==> src/rtl/branch_resolve_unit.sv <==
// branch_resolve_unit: resolves EX-stage branches against queued fetch predictions, drives flush/redirect and stats
module branch_resolve_unit #(
    parameter int PRED_Q_DEPTH = 4,
    parameter int FLUSH_CYCLES = 2
) (
    input  logic        clk,
    input  logic        rst_n,
    input  logic        pred_valid,
    input  logic        pred_taken,
    input  logic [31:0] pred_pc,
    output logic        pred_ready,
    input  logic        ex_valid,
    input  logic [2:0]  ex_funct3,
    input  logic [31:0] ex_rs1,
    input  logic [31:0] ex_rs2,
    input  logic [31:0] ex_pc,
    input  logic [31:0] ex_target,
    output logic        actual_outcome,
    output logic        branch_EX_done,
    output logic        flush,
    output logic        redirect_valid,
    output logic [31:0] redirect_pc,
    output logic        orphan_err,
    output logic [15:0] branch_cnt,
    output logic [15:0] mispredict_cnt
);
    localparam int AW = $clog2(PRED_Q_DEPTH);
    localparam int CW = $clog2(FLUSH_CYCLES + 1);
    typedef enum logic {IDLE, FLUSH} state_t;
    state_t state_q, state_d;
    logic [CW-1:0] fcnt_q, fcnt_d;
    logic [32:0] mem_q [PRED_Q_DEPTH];
    logic [32:0] mem_d [PRED_Q_DEPTH];
    logic [AW-1:0] wr_q, wr_d, rd_q, rd_d;
    logic [AW:0] cnt_q, cnt_d;
    logic done_q, done_d, outcome_q, outcome_d, redir_v_q, redir_v_d, orphan_q, orphan_d;
    logic [31:0] redir_pc_q, redir_pc_d;
    logic [15:0] bcnt_q, bcnt_d, mcnt_q, mcnt_d;
    logic full, empty, accept, push, pop, hit, predicted, taken, valid_op, mispredict;
    logic eq, lt, ltu;
    logic [32:0] head;

    assign full       = cnt_q == (AW+1)'(PRED_Q_DEPTH);
    assign empty      = cnt_q == '0;
    assign flush      = state_q == FLUSH;
    assign pred_ready = !full && !flush;
    assign accept     = ex_valid && state_q == IDLE;
    assign push       = pred_valid && pred_ready;
    assign pop        = accept && !empty;
    assign head       = mem_q[rd_q];
    // An orphan (empty queue or PC mismatch) is resolved as predicted not-taken
    assign hit        = !empty && head[31:0] == ex_pc;
    assign predicted  = hit && head[32];
    assign eq         = ex_rs1 == ex_rs2;
    assign lt         = $signed(ex_rs1) < $signed(ex_rs2);
    assign ltu        = ex_rs1 < ex_rs2;
    assign valid_op   = ex_funct3[2] || !ex_funct3[1];
    assign taken      = ex_funct3[2] ? ((ex_funct3[1] ? ltu : lt) ^ ex_funct3[0])
                                     : (!ex_funct3[1] && (eq ^ ex_funct3[0]));
    assign mispredict = accept && taken != predicted;

    assign actual_outcome = outcome_q;
    assign branch_EX_done = done_q;
    assign redirect_valid = redir_v_q;
    assign redirect_pc    = redir_pc_q;
    assign orphan_err     = orphan_q;
    assign branch_cnt     = bcnt_q;
    assign mispredict_cnt = mcnt_q;

    always_comb begin
        mem_d = mem_q;
        if (push) mem_d[wr_q] = {pred_taken, pred_pc};
        wr_d       = mispredict ? '0 : wr_q + AW'(push);
        rd_d       = mispredict ? '0 : rd_q + AW'(pop);
        cnt_d      = mispredict ? '0 : cnt_q + (AW+1)'(push) - (AW+1)'(pop);
        state_d    = mispredict ? FLUSH : (flush && fcnt_q == CW'(1)) ? IDLE : state_q;
        fcnt_d     = mispredict ? CW'(FLUSH_CYCLES) : flush ? fcnt_q - CW'(1) : fcnt_q;
        done_d     = accept;
        outcome_d  = accept ? taken : outcome_q;
        redir_v_d  = mispredict;
        redir_pc_d = mispredict ? (taken ? ex_target : ex_pc + 32'd4) : redir_pc_q;
        orphan_d   = orphan_q || (accept && !hit);
        bcnt_d     = (accept && valid_op && bcnt_q != 16'hFFFF) ? bcnt_q + 16'd1 : bcnt_q;
        mcnt_d     = (mispredict && mcnt_q != 16'hFFFF) ? mcnt_q + 16'd1 : mcnt_q;
    end

    always_ff @(posedge clk or negedge rst_n) begin
        if (!rst_n) begin
            for (int i = 0; i < PRED_Q_DEPTH; i++) mem_q[i] <= '0;
            state_q    <= IDLE;
            fcnt_q     <= '0;
            wr_q       <= '0;
            rd_q       <= '0;
            cnt_q      <= '0;
            done_q     <= 1'b0;
            outcome_q  <= 1'b0;
            redir_v_q  <= 1'b0;
            redir_pc_q <= '0;
            orphan_q   <= 1'b0;
            bcnt_q     <= '0;
            mcnt_q     <= '0;
        end else begin
            mem_q      <= mem_d;
            state_q    <= state_d;
            fcnt_q     <= fcnt_d;
            wr_q       <= wr_d;
            rd_q       <= rd_d;
            cnt_q      <= cnt_d;
            done_q     <= done_d;
            outcome_q  <= outcome_d;
            redir_v_q  <= redir_v_d;
            redir_pc_q <= redir_pc_d;
            orphan_q   <= orphan_d;
            bcnt_q     <= bcnt_d;
            mcnt_q     <= mcnt_d;
        end
    end
endmodule

==> config.mk <==
export PLATFORM = asap7
export DESIGN_NAME = branch_resolve_unit
export DESIGN_NICKNAME = d
export VERILOG_FILES = /design/src/rtl/branch_resolve_unit.sv
export SDC_FILE = /design/constraint.sdc
export NUM_CORES = 1
export LEC_CHECK = 0
export BUFFER_PORTS_ARGS = -buffer_cell BUFx2_ASAP7_75t_R
export CAP_MARGIN = 15
export CORE_ASPECT_RATIO = 0.9
export CORE_UTILIZATION = 50
export CORNER = BC
export DETAILED_ROUTE_END_ITERATION = 10
export MAX_ROUTING_LAYER = M5
export PLACE_DENSITY = 0.76
export SLEW_MARGIN = 20
export SYNTH_ARGS = -nofsm -noshare
export SYNTH_HDL_FRONTEND = slang
export SYNTH_SLANG_ARGS = --single-unit
==> constraint.sdc <==
# times in ps, capacitances in fF
create_clock -name clk -period 420 [get_ports clk]
set_clock_uncertainty 15 [all_clocks]
set_input_delay 126 -clock clk [delete_from_list [all_inputs] [get_ports clk]]
set_output_delay 126 -clock clk [all_outputs]
set_load 0.5 [all_outputs]
==> asap7_excerpts/config.mk <==
# Excerpt of asap7/config.mk
# A value set with ?= is a default, which the design's own settings replace.
export DONT_USE_CELLS          = *x1p*_ASAP7* *xp*_ASAP7*
export DONT_USE_CELLS          += SDF* ICG*
export IO_PLACER_H             ?= M4
export IO_PLACER_V             ?= M5
export PLACE_DENSITY ?= 0.60
export MIN_ROUTING_LAYER       ?= M2
export MIN_CLK_ROUTING_LAYER   ?= M4
export MAX_ROUTING_LAYER       ?= M7
==> asap7_excerpts/tech.lef <==
# Excerpt of asap7/lef/asap7_tech_1x_201209.lef
LAYER M2
  TYPE ROUTING ;
  DIRECTION HORIZONTAL ;
  WIDTH 0.018 ;
  PITCH 0.045 0.036 ;
END M2
LAYER M3
  TYPE ROUTING ;
  DIRECTION VERTICAL ;
  PITCH 0.036 ;
  WIDTH 0.018 ;
END M3
LAYER M4
  TYPE ROUTING ;
  DIRECTION HORIZONTAL ;
  PITCH 0.048 ;
  WIDTH 0.024 ;
END M4
LAYER M5
  TYPE ROUTING ;
  DIRECTION VERTICAL ;
  PITCH 0.048 ;
  WIDTH 0.024 ;
END M5
LAYER M6
  TYPE ROUTING ;
  DIRECTION HORIZONTAL ;
  PITCH 0.064 ;
  WIDTH 0.032 ;
END M6
LAYER M7
  TYPE ROUTING ;
  DIRECTION VERTICAL ;
  PITCH 0.064 ;
  WIDTH 0.032 ;
  TYPE ROUTING ;
  DIRECTION VERTICAL ;
END M7
# Excerpt of asap7/lef/asap7sc7p5t_28_R_1x_220121a.lef
SITE asap7sc7p5t
  CLASS CORE ;
  SIZE 0.054 BY 0.270 ;
END asap7sc7p5t
==> asap7_excerpts/setRC.tcl <==
# Excerpt of asap7/setRC.tcl
# Resistance in kohm and capacitance in fF, per um of wire. Final timing uses extracted values instead.
set_layer_rc -layer M2 -resistance 4.62311E-02 -capacitance 1.84542E-01
set_layer_rc -layer M3 -resistance 3.63251E-02 -capacitance 1.53955E-01
set_layer_rc -layer M4 -resistance 2.03083E-02 -capacitance 1.89434E-01
set_layer_rc -layer M5 -resistance 1.93005E-02 -capacitance 1.71593E-01
set_layer_rc -layer M6 -resistance 1.18619E-02 -capacitance 1.76146E-01
set_layer_rc -layer M7 -resistance 1.25311E-02 -capacitance 1.47030E-01
set_wire_rc -signal -resistance 3.23151E-02 -capacitance 1.73323E-01
set_wire_rc -clock -resistance 5.13971E-02 -capacitance 1.44549E-01
==> asap7_excerpts/cells.lib <==
/* Parts of the Liberty data used for synthesis and timing (excerpt, values as in the source).
   Cells: for some kinds of gate, the type with the most instances after synthesis of the first run.
   Some cells of the worst setup path after layout of the first run are included. Delay tables are
   given for some arcs of that path. Where several tables fit an arc's edges, the slowest sets its
   delay; tables that set no delay on this path are left out. All files have the units and
   conditions of the first. Other cells, attributes and tables are omitted. */
/* asap7/lib/NLDM/asap7sc7p5t_AO_RVT_FF_nldm_211120.lib.gz */
library (asap7sc7p5t_AO_RVT_FF_nldm_211120) {
  delay_model : table_lookup;
  capacitive_load_unit (1,ff);
  leakage_power_unit : "1pW";
  time_unit : "1ps";
  voltage_unit : "1V";
  input_threshold_pct_fall : 50;
  input_threshold_pct_rise : 50;
  nom_temperature : 0;
  nom_voltage : 0.77;
  output_threshold_pct_fall : 50;
  output_threshold_pct_rise : 50;
  slew_lower_threshold_pct_fall : 10;
  slew_lower_threshold_pct_rise : 10;
  slew_upper_threshold_pct_fall : 90;
  slew_upper_threshold_pct_rise : 90;
  operating_conditions (PVT_0P77V_0C) {
    process : 1;
    temperature : 0;
    voltage : 0.77;
  }
  cell (AO21x1_ASAP7_75t_R) {
    area : 0.08748;
    leakage_power () {
      value : 82.0151;
    }
    pin (Y) {
      direction : output;
      function : "(A1 * A2) + (B)";
    }
    pin (A1) {
      direction : input;
      capacitance : 0.620008;
    }
    pin (A2) {
      direction : input;
      capacitance : 0.634173;
    }
    pin (B) {
      direction : input;
      capacitance : 0.634463;
    }
  }
}
/* asap7/lib/NLDM/asap7sc7p5t_INVBUF_RVT_FF_nldm_220122.lib.gz */
library (asap7sc7p5t_INVBUF_RVT_FF_nldm_211120) {
  cell (INVx1_ASAP7_75t_R) {
    area : 0.04374;
    leakage_power () {
      value : 32.6162;
    }
    pin (Y) {
      direction : output;
      function : "!A";
    }
    pin (A) {
      direction : input;
      capacitance : 0.683716;
    }
  }
}
/* asap7/lib/NLDM/asap7sc7p5t_OA_RVT_FF_nldm_211120.lib.gz */
library (asap7sc7p5t_OA_RVT_FF_nldm_211120) {
  lu_table_template (delay_template_7x7_x1) {
    variable_1 : input_net_transition;
    variable_2 : total_output_net_capacitance;
  }
  cell (OA21x2_ASAP7_75t_R) {
    area : 0.10206;
    pin (Y) {
      direction : output;
      function : "(A1 * B) + (A2 * B)";
      timing () {
        related_pin : "A1";
        timing_sense : positive_unate;
        timing_type : combinational;
        cell_rise (delay_template_7x7_x1) {
          index_1 ("5, 10, 20, 40, 80, 160, 320");
          index_2 ("1.44, 2.88, 5.76, 11.52, 23.04, 46.08, 92.16");
          values ( \
            "15.7801, 18.3333, 22.7067, 30.6648, 46.0091, 76.4574, 137.218", \
            "17.2546, 19.8084, 24.1784, 32.1385, 47.4927, 77.9388, 138.706", \
            "20.0816, 22.6091, 26.9702, 34.9336, 50.287, 80.7305, 141.501", \
            "24.225, 26.8158, 31.2289, 39.2793, 54.6635, 85.1009, 145.87", \
            "29.7245, 32.3504, 36.7253, 44.8101, 60.2376, 90.7811, 151.581", \
            "36.7667, 39.6099, 44.1351, 52.1451, 67.4722, 97.9856, 158.933", \
            "45.6464, 48.9037, 53.8097, 61.9531, 77.3175, 107.738, 168.625" \
          );
        }
      }
    }
    pin (A1) {
      direction : input;
      capacitance : 0.618357;
    }
    pin (A2) {
      direction : input;
      capacitance : 0.64849;
    }
    pin (B) {
      direction : input;
      capacitance : 0.636321;
    }
  }
}
/* asap7/lib/NLDM/asap7sc7p5t_SIMPLE_RVT_FF_nldm_211120.lib.gz */
library (asap7sc7p5t_SIMPLE_RVT_FF_nldm_250407) {
  lu_table_template (delay_template_7x7) {
    variable_1 : input_net_transition;
    variable_2 : total_output_net_capacitance;
  }
  cell (AND5x1_ASAP7_75t_R) {
    area : 0.11664;
    pin (Y) {
      direction : output;
      function : "(A * B * C * D * E)";
      timing () {
        related_pin : "D";
        timing_sense : positive_unate;
        timing_type : combinational;
        cell_rise (delay_template_7x7) {
          index_1 ("5, 10, 20, 40, 80, 160, 320");
          index_2 ("5.76, 11.52, 23.04, 46.08, 92.16, 184.32, 368.64");
          values ( \
            "42.9185, 58.836, 89.3039, 149.713, 270.381, 511.611, 994.218", \
            "43.6827, 59.6158, 90.0994, 150.503, 271.18, 512.439, 995.012", \
            "45.0067, 60.9195, 91.405, 151.814, 272.504, 513.751, 996.309", \
            "47.126, 63.0928, 93.5832, 153.995, 274.685, 515.939, 998.502", \
            "50.1902, 66.3245, 96.971, 157.379, 278.068, 519.279, 1001.85", \
            "54.5747, 70.8644, 101.591, 162.296, 282.972, 524.229, 1006.7", \
            "60.6272, 77.1725, 108.086, 168.774, 289.742, 531.013, 1013.56" \
          );
        }
      }
    }
    pin (A) {
      direction : input;
      capacitance : 0.565781;
    }
    pin (B) {
      direction : input;
      capacitance : 0.521039;
    }
    pin (C) {
      direction : input;
      capacitance : 0.519626;
    }
    pin (D) {
      direction : input;
      capacitance : 0.519304;
    }
    pin (E) {
      direction : input;
      capacitance : 0.560405;
    }
  }
  cell (NOR2x1_ASAP7_75t_R) {
    area : 0.08748;
    cell_leakage_power : 45.8729;
    leakage_power () {
      value : 45.8729;
    }
    pin (Y) {
      direction : output;
      function : "(!A * !B)";
    }
    pin (A) {
      direction : input;
      capacitance : 1.08944;
    }
    pin (B) {
      direction : input;
      capacitance : 1.10419;
    }
  }
  cell (XNOR2x2_ASAP7_75t_R) {
    area : 0.16038;
    cell_leakage_power : 154.365;
    leakage_power () {
      value : 154.365;
    }
    pin (Y) {
      direction : output;
      function : "(A * B) + (!A * !B)";
      timing () {
        related_pin : "B";
        timing_sense : negative_unate;
        timing_type : combinational;
        when : "!A";
        cell_fall (delay_template_7x7) {
          index_1 ("5, 10, 20, 40, 80, 160, 320");
          index_2 ("1.44, 2.88, 5.76, 11.52, 23.04, 46.08, 92.16");
          values ( \
            "24.56, 27.1547, 31.4057, 38.8004, 52.5193, 79.3931, 132.907", \
            "25.7601, 28.3497, 32.6001, 39.9901, 53.7281, 80.5736, 134.113", \
            "27.6704, 30.2613, 34.5213, 41.9206, 55.6373, 82.525, 136.033", \
            "30.3133, 32.8804, 37.1038, 44.4967, 58.2212, 85.0833, 138.608", \
            "34.0129, 36.5606, 40.8017, 48.1692, 61.8567, 88.7215, 142.259", \
            "38.8308, 41.4018, 45.6585, 53.0398, 66.7461, 93.5975, 147.034", \
            "44.7823, 47.3656, 51.6344, 59.0338, 72.7726, 99.6366, 153.142" \
          );
        }
      }
    }
    pin (A) {
      direction : input;
      capacitance : 1.08224;
    }
    pin (B) {
      direction : input;
      capacitance : 1.01434;
    }
  }
}
/* asap7/lib/NLDM/asap7sc7p5t_SEQ_RVT_FF_nldm_220123.lib */
library (asap7sc7p5t_SEQ_RVT_FF_nldm_220123) {
  cell (DFFASRHQNx1_ASAP7_75t_R) {
    area : 0.37908;
    leakage_power () {
      value : 190.671;
    }
    pin (QN) {
      direction : output;
      function : "IQN";
    }
    pin (CLK) {
      direction : input;
      capacitance : 0.503152;
    }
    pin (D) {
      direction : input;
      capacitance : 0.623429;
    }
    pin (RESETN) {
      direction : input;
      capacitance : 0.802909;
    }
    pin (SETN) {
      direction : input;
      capacitance : 1.16446;
    }
    ff (IQN,IQNN) {
      clear : "!SETN";
      clocked_on : "CLK";
      next_state : "!D";
      preset : "!RESETN";
    }
  }
}
== Use of the excerpt's cells after synthesis of the first run ==
Instances and area
  AO21x1: number 214, area 18.721 um^2
  DFFASRHQNx1: number 210, area 79.607 um^2
  INVx1: number 169, area 7.392 um^2
  NOR2x1: number 140, area 12.247 um^2
  XNOR2x2: number 82, area 13.151 um^2
  OA21x2: number 59, area 6.022 um^2
  AND5x1: number 6, area 0.700 um^2
  other types (37): number 500, area 51.088 um^2
  total: number 1380, area 188.928 um^2

== Slew, load and delay along the final worst setup path of the first run ==
Extracted parasitics: loads include the wires, and delays are computed at the effective capacitance, not at the whole load.
Start of the path
  path type: register to register
  clock arrival at the launching flip-flop: 74.9 ps
Arcs
  DFFASRHQNx1: pins CLK -> QN, edge in and out rise -> rise, input wire delay 0.0 ps, slew at the input 12.6 ps, fanout 3, load capacitance 3.68 fF, arc delay 51.1 ps, output arrival 126.0 ps
  BUFx6f: pins A -> Y, edge in and out rise -> rise, input wire delay 0.1 ps, slew at the input 32.7 ps, fanout 13, load capacitance 13.30 fF, arc delay 22.3 ps, output arrival 148.3 ps
  BUFx6f: pins A -> Y, edge in and out rise -> rise, input wire delay 2.5 ps, slew at the input 19.6 ps, fanout 39, load capacitance 35.38 fF, arc delay 25.6 ps, output arrival 176.4 ps
  NAND2x1: pins B -> Y, edge in and out rise -> fall, input wire delay 10.9 ps, slew at the input 54.2 ps, fanout 1, load capacitance 0.54 fF, arc delay 8.6 ps, output arrival 195.9 ps
  OA211x2: pins B -> Y, edge in and out fall -> fall, input wire delay 0.0 ps, slew at the input 12.8 ps, fanout 1, load capacitance 0.66 fF, arc delay 26.5 ps, output arrival 222.4 ps
  AO21x1: pins B -> Y, edge in and out fall -> fall, input wire delay 0.0 ps, slew at the input 9.4 ps, fanout 1, load capacitance 2.47 fF, arc delay 20.6 ps, output arrival 243.0 ps
  XNOR2x2: pins B -> Y, edge in and out fall -> rise, input wire delay 0.7 ps, slew at the input 16.6 ps, fanout 1, load capacitance 0.70 fF, arc delay 22.3 ps, output arrival 266.1 ps
  AND3x1: pins B -> Y, edge in and out rise -> rise, input wire delay 0.1 ps, slew at the input 6.8 ps, fanout 1, load capacitance 0.82 fF, arc delay 17.5 ps, output arrival 283.6 ps
  AND5x1: pins D -> Y, edge in and out rise -> rise, input wire delay 0.1 ps, slew at the input 9.6 ps, fanout 2, load capacitance 1.85 fF, arc delay 32.7 ps, output arrival 316.4 ps
  AND4x1: pins D -> Y, edge in and out rise -> rise, input wire delay 0.3 ps, slew at the input 18.5 ps, fanout 1, load capacitance 1.68 fF, arc delay 26.6 ps, output arrival 343.3 ps
  XNOR2x2: pins B -> Y, edge in and out rise -> fall, input wire delay 0.3 ps, slew at the input 16.4 ps, fanout 5, load capacitance 7.63 fF, arc delay 35.8 ps, output arrival 379.4 ps
  NAND2x2: pins B -> Y, edge in and out fall -> rise, input wire delay 0.7 ps, slew at the input 25.3 ps, fanout 4, load capacitance 4.76 fF, arc delay 17.0 ps, output arrival 397.1 ps
  BUFx6f: pins A -> Y, edge in and out rise -> rise, input wire delay 0.5 ps, slew at the input 32.3 ps, fanout 20, load capacitance 18.68 fF, arc delay 23.0 ps, output arrival 420.7 ps
  OA21x2: pins A1 -> Y, edge in and out rise -> rise, input wire delay 6.3 ps, slew at the input 31.2 ps, fanout 1, load capacitance 0.79 fF, arc delay 21.2 ps, output arrival 448.2 ps
At the end point
  arrival: 448.3 ps
  required time: 464.9 ps
  path slack: 16.6 ps

==> impl_metrics.csv, run 1 <==
group,metric,value,unit
sta,fin_ws,16.65,ps
logic_synthesis,yosys.area.top_type,"DFFASRHQNx1",
routing,ant_nets,0,
routing,via_count,14138,
clock_network,htreeDepth,1,
routing,drt_iter0_markers,321,
finish,drive_gt1_share,36.01,%
sta,finalSetupViolCount,0,
logic_synthesis,ys.warnings.count,1,
clock_network,hold_buffers,0,
logic_synthesis,synth.avg_cell_area,0.1369,sq um
floorplan,die_w,22.49,um
clock_network,cts_resized,0,
floorplan,row_count,68,
logic_synthesis,synth_xor_xnor_area_share,8.003,%
clock_network,cts_tree,"done",
pwr,total_leakage_power,118.9,nW
pwr,irDropWorstVdd,5615,uV
finish,fin_area,225.5,sq um
sta,worst-slew-pin-transition,281.0,ps
clock_network,cts.path.max_buffers,3,
logic_synthesis,ys_types,44,
logic_synthesis,seq_area_frac_synth,42.14,%
grt,grt_overflow,0,
sta,fmax,2479,MHz
finish,final_nets,2010,
routing,dr_wl_m3,1.978,mm
logic_synthesis,ys.flop_type,"DFFASRHQNx1",
floorplan,io_pins,238,
logic_synthesis,synth_compound_area_share,21.65,%
routing,wl_m4,627,um
placed_design,dpl-instance-area,219.2,sq um
finish,area_delta_synth_final,19.35,%
critical_path,arrival,448,ps
sta,rsz0062_at_grt,"false",
critical_path,cp-start-kind,"flop",
sta,fin_crit_sh,96.04,%
logic_synthesis,syn_area,188.9,sq um
pwr,p_per_area,19420,nW/um^2
logic_synthesis,synth_area_leaders,"DFFASRHQNx1 (42%), AO21x1 (9.9%), XNOR2x2 (7.0%), NOR2x1 (6.5%), INVx1 (3.9%)",
finish,num_antenna_cells,0,
logic_synthesis,synthTopCellsByCount,"AO21x1 (214), DFFASRHQNx1 (210), INVx1 (169)",
clock_network,cts_made_buffers,25,
routing,wire_per_inst,2.196,um
grt,first_global_vias,12836,
sta,relSlewSlack,12.20,%
critical_path,crit_fanout,39,
logic_synthesis,synth_comb_area_leader,"compound AO/OA/AOI/OAI gates",
clock_network,clock_latency,76,ps
run_status,outcome,"completed",
grt,grt_pass1_wl,6.708,mm
critical_path,cp.required,465,ps
sta,fin_crit,403.4,ps
clock_network,clkTransAtPathRegs,13,ps
floorplan,dieArea,459.7,sq um
sta,setup_tns,0,ps
logic_synthesis,synthCells,1380,
critical_path,end_kind,"flop",
logic_synthesis,ys_async_sr_fraction,100.0,%
placed_design,numPortBuffers,237,
logic_synthesis,synth_adder_area_share,0.4553,%
logic_synthesis,yosysMostFrequentCell,"AO21x1",
clock_network,root_buffer,"BUFx4",
logic_synthesis,synth-seq-cells,210,
routing,via_per_inst,7.090,
routing,drc,0,
grt,grt_max_degree,73,
logic_synthesis,synth_top_area_share,42.14,%
routing,wirelength,4.379,mm
clock_network,numClockSinks,210,
floorplan,initial_core_util,50.41,%
hold_path,min_path_type,"flop to flop",
routing,wl_m2,1.559,mm
placed_design,place_ws,-13.02,ps
clock_network,cts_setup_buffers,0,
floorplan,core,374.8,sq um
routing,drt_first_pass_iters,4,
logic_synthesis,synth-simple-area-share,20.23,%
critical_path,critical_path_class,"flop to flop",
sta,slew_viol_final,0,
sta,finalHoldViolations,0,
placed_design,dpl.hpwl,3.407,mm
grt,grt_usage,14.72,%
run,max_cap_violations,0,
placed_design,gp_congestion,0.6709,
floorplan,die_h,20.44,um
critical path: stages, from the launching register on:
cell and delay [ps]:
DFFASRHQNx1 51, BUFx6f 22, BUFx6f 26, NAND2x1 9
OA211x2 26, AO21x1 21, XNOR2x2 22, AND3x1 17
AND5x1 33, AND4x1 27, XNOR2x2 36, NAND2x2 17
BUFx6f 23, OA21x2 21
layout make-up:
type / instances / area [sq um]
clock inverters: 3 / 0.2187
well taps: 136 / 3.966
clock buffers: 41 / 6.051
flip-flops and latches: 210 / 79.61
inverters: 170 / 7.450
multi-input cells: 922 / 95.27
repair buffers: 302 / 23.75
fillers: 1993 / 149.3
tie cells: 210 / 9.185
worst paths after layout:
path	start	to	slack [ps]	cells past startpoint
setup / recovery	rd_q[1]	redirect_pc[4]	17	13
hold / removal	orphan_err	orphan_err	23	1
setup reg to reg	rd_q[1]	redirect_pc[4]	17	13
hold reg to reg	orphan_err	orphan_err	23	1
max in group asynchronous	rst_n	mem_q[125]	183	2
min in group asynchronous	rst_n	redirect_pc[0]	54	1
cell families after synthesis:
| kind of cell | count (synthesis) |
|---|---|
| other | 1 |
| DFF | 210 |
| xor gates and xnor gates | 94 |
| buffers and inverters | 247 |
| and+or+nand+nor | 418 |
| adders and majority gates | 6 |
| AOI/OAI and AO/OA | 404 |
report_power, final:
part / switching [mW] / internal [mW] / leakage [nW]
Combinational: 1.00 / 1.22 / 89.2
Clock: 0.272 / 0.362 / 5.22
Sequential: 0.259 / 1.27 / 24.5
cell usage in the layout, fill, tap and decap left out, types with 59 or more instances in the layout:
master	instances
BUFx2	246
AO21x1	214
DFFASRHQNx1	210
TIEHIx1	210
INVx1	169
NOR2x1	140
XNOR2x2	82
AND2x2	75
NAND2x1	70
OA21x2	59
routing by layer:
metal / global-route usage, % / up-vias / part of all wire (%)
M7: - / - / 0
M2: 27.80 / 7669 / 36
M1: - / 5269 / -
M5: 2.871 / 0 / 4.9
M4: 3.464 / 185 / 14
M6: - / 0 / 0
M3: 21.49 / 1015 / 45
flip-flops by register name (all words and copies together), names as in the netlist:
| name | cells |
|---|---|
| redirect_valid | 1 |
| actual_outcome | 1 |
| branch_cnt | 16 |
| mispredict_cnt | 16 |
| fcnt_q | 2 |
| flush | 1 |
| rd_q | 2 |
| redirect_pc | 32 |
| orphan_err | 1 |
| wr_q | 2 |
| cnt_q | 3 |
| branch_EX_done | 1 |
| mem_q | 132 |
stage by stage:
step                cells  hold WS [ps]  utilization (%)  power (mW)
finish               1994         22.55            60.17       4.380
global route         1994         24.86            60.17       4.519
CTS                  1994         22.86            60.17       4.377
detailed placement   1950         22.61            58.50       3.748
global placement     1950         22.13            58.50       3.720
floorplan            1589         20.85                -       3.370
No activity file was read; power rests on OpenSTA's default activity.
==> run 2: changes to the inputs <==
Settings changed: SETUP_SLACK_MARGIN set to 30.0.
Clock period 420 ps to 328 ps, I/O delays scaled along.
==> run 2 against run 1 <==
  * Critical path depth grew 1
  * Cell count rose by 6.9%
  * Count of clock-buffer cells in the layout grew 3
  * The flow now finishes with violations (negative setup slack)
  * Largest power group unchanged
==> impl_metrics.csv, run 2 (same netlist as run 1, synthesis figures left out) <==
group,metric,value,unit
finish,multi_input_area,96.02,sq um
floorplan,row_count,68,
clock_network,cts_made_buffers,25,
finish,regArea,79.61,sq um
sta,fin_crit_sh,114.1,%
finish,n_fill_cell,1898,
sta,finalHoldViolations,0,
run,max_cap_violations,0,
clock_network,clock_latency,73,ps
grt,grt_overflow,0,
finish,area_delta_synth_final,27.91,%
finish,num_antenna_cells,0,
routing,wl_m4,696,um
grt,grt_usage,15.60,%
routing,wl_m2,1.610,mm
finish,largest_register_ffs,132,
critical_path,critical_path_class,"flop to flop",
run_status,violations,"negative setup slack",
grt,grt_pass1_wl,7.124,mm
critical_path,rr_endpoint,"mispredict_cnt[14]",
placed_design,numPortBuffers,237,
routing,dr_wl_m3,2.098,mm
clock_network,cts_tree,"done",
clock_network,htreeDepth,1,
placed_design,gp_congestion,0.6478,
hold_path,min_path_type,"input port to async pin",
routing,drt_first_pass_iters,4,
run_status,outcome,"finished with violations",
finish,mostFrequentLayoutCells,"BUFx2 (246), AO21x1 (214), DFFASRHQNx1 (210), TIEHIx1 (210), INVx1 (167)",
critical_path,end_kind,"flop",
finish,fin_util,64.48,%
critical_path,arrival,417,ps
sta,slew_viol_final,0,
floorplan,io_pins,238,
routing,drc,0,
critical_path,crit_fanout,8,
sta,fin_ws,-46.26,ps
pwr,irDropWorstVdd,8453,uV
floorplan,core,374.8,sq um
critical_path,crit_slowest_cell,"DFFASRHQNx1",
critical_path,cp.required,370,ps
sta,relSlewSlack,62.41,%
routing,wire_per_inst,2.178,um
grt,grt_max_degree,47,
routing,wirelength,4.641,mm
pwr,p_total,6.103,mW
critical_path,cp-start-kind,"flop",
floorplan,die_w,22.49,um
sta,fmax,2672,MHz
routing,ant_nets,0,
sta,rsz0062_at_grt,"true",
sta,worst-slew-pin-transition,120.3,ps
clock_network,hold_buffers,0,
critical_path,reg2reg_slack,-46,ps
clock_network,cts.path.max_buffers,3,
sta,finalSetupViolCount,59,
critical_path,reg2reg_depth,14,
sta,fin_crit,374.3,ps
critical_path,slowest_delay,42,ps
pwr,total_leakage_power,134.4,nW
finish,drive_gt1_share,40.80,%
clock_network,clkTransAtPathRegs,12,ps
routing,drt_iter0_markers,336,
routing,top_layer_used,"M5",
finish,final_common_cell,"BUFx2",
critical_path,r2r_start,"rd_q[1]",
floorplan,initial_core_util,50.41,%
pwr,p_per_area,25260,nW/um^2
clock_network,root_buffer,"BUFx4",
sta,whs,21.35,ps
routing,via_per_inst,6.918,
critical_path,path_cells,"BUFx6f -> BUFx12f -> BUFx12f -> AND2x2 -> AO21x1 -> XOR2x2 -> OA211x2 -> OA211x2 -> AND5x2 -> AND4x1 -> XNOR2x2 -> NAND2x2 -> BUFx6f -> OA22x2",
floorplan,dieArea,459.7,sq um
finish,final_nets,2147,
floorplan,die_h,20.44,um
placed_design,dpl.hpwl,3.485,mm
finish,top_register,"mem_q",
grt,first_global_vias,13643,
routing,via_count,14743,
clock_network,numClockSinks,210,
## run 2: changes by cell type in the layout (fill, tap and decap cells not counted), sizes merged
cell,delta
INV,-3
BUF,+140
## run 2: where the power goes
part	switching (mW)	leakage (nW)	internal, mW	total [mW]
clock	0.346	5.72	0.515	0.861
sequential	0.313	24.5	1.62	1.94
combinational	1.41	104	1.90	3.31
## run 2: worst max path at each step
| stage | slack (ps) | cells past startpoint | from | end |
|---|---|---|---|---|
| global placement | -77 | 12 | ex_rs1[18] | redirect_pc[20] |
| CTS | -41 | 14 | rd_q[1] | mispredict_cnt[10] |
| detailed placement | -81 | 12 | ex_rs1[18] | redirect_pc[20] |
| global route | -50 | 14 | rd_q[1] | mispredict_cnt[14] |
| finish | -46 | 14 | rd_q[1] | mispredict_cnt[14] |
| floorplan | -62 | 11 | ex_pc[5] | redirect_pc[30] |
## run 2: layer usage
| layer | vias up | global-route usage (%) |
|---|---|---|
| M7 | - | - |
| M6 | 0 | - |
| M5 | 0 | 3.200 |
| M4 | 199 | 3.489 |
| M3 | 1136 | 22.95 |
| M2 | 7866 | 29.32 |
| M1 | 5542 | - |
## run 2: final cells by class
class	instances	area share, %
Multi-Input combinational cell	922	39.73
Sequential cell	210	32.94
Timing Repair Buffer	439	15.97
Tie cell	210	3.801
Inverter	170	3.125
Clock buffer	44	2.787
Tap cell	136	1.641
## run 2: critical path: cells and delay by family (launching register included)
family | cells | cell delay [ps]
buffers and inverters | 4 | 68
and+or+nand+nor | 4 | 91
xor gates and xnor gates | 2 | 62
DFF | 1 | 42
AOI/OAI and AO/OA | 4 | 73
## run 2: through the flow
step           std cells  cell area (sq um)  TNS [ps]  setup WS, ps
2_1_floorplan       1589              199.0     -2494        -61.67
3_3_place_gp        2064              230.3     -4060        -76.91
3_5_place_dp        2064              230.3     -4290        -81.14
4_1_cts             2127              240.5     -2195        -40.60
5_1_grt             2131              241.7     -2757        -50.34
6_report            2131              241.7     -2501        -46.26
## run 2: timing repair
action                                  in CTS  in global routing
pin swaps                                   15                 25
gates resized for setup                     31                 20
setup buffers                               10                  3
endpoints found under the setup margin      60                 61
gates cloned                                 9                  1
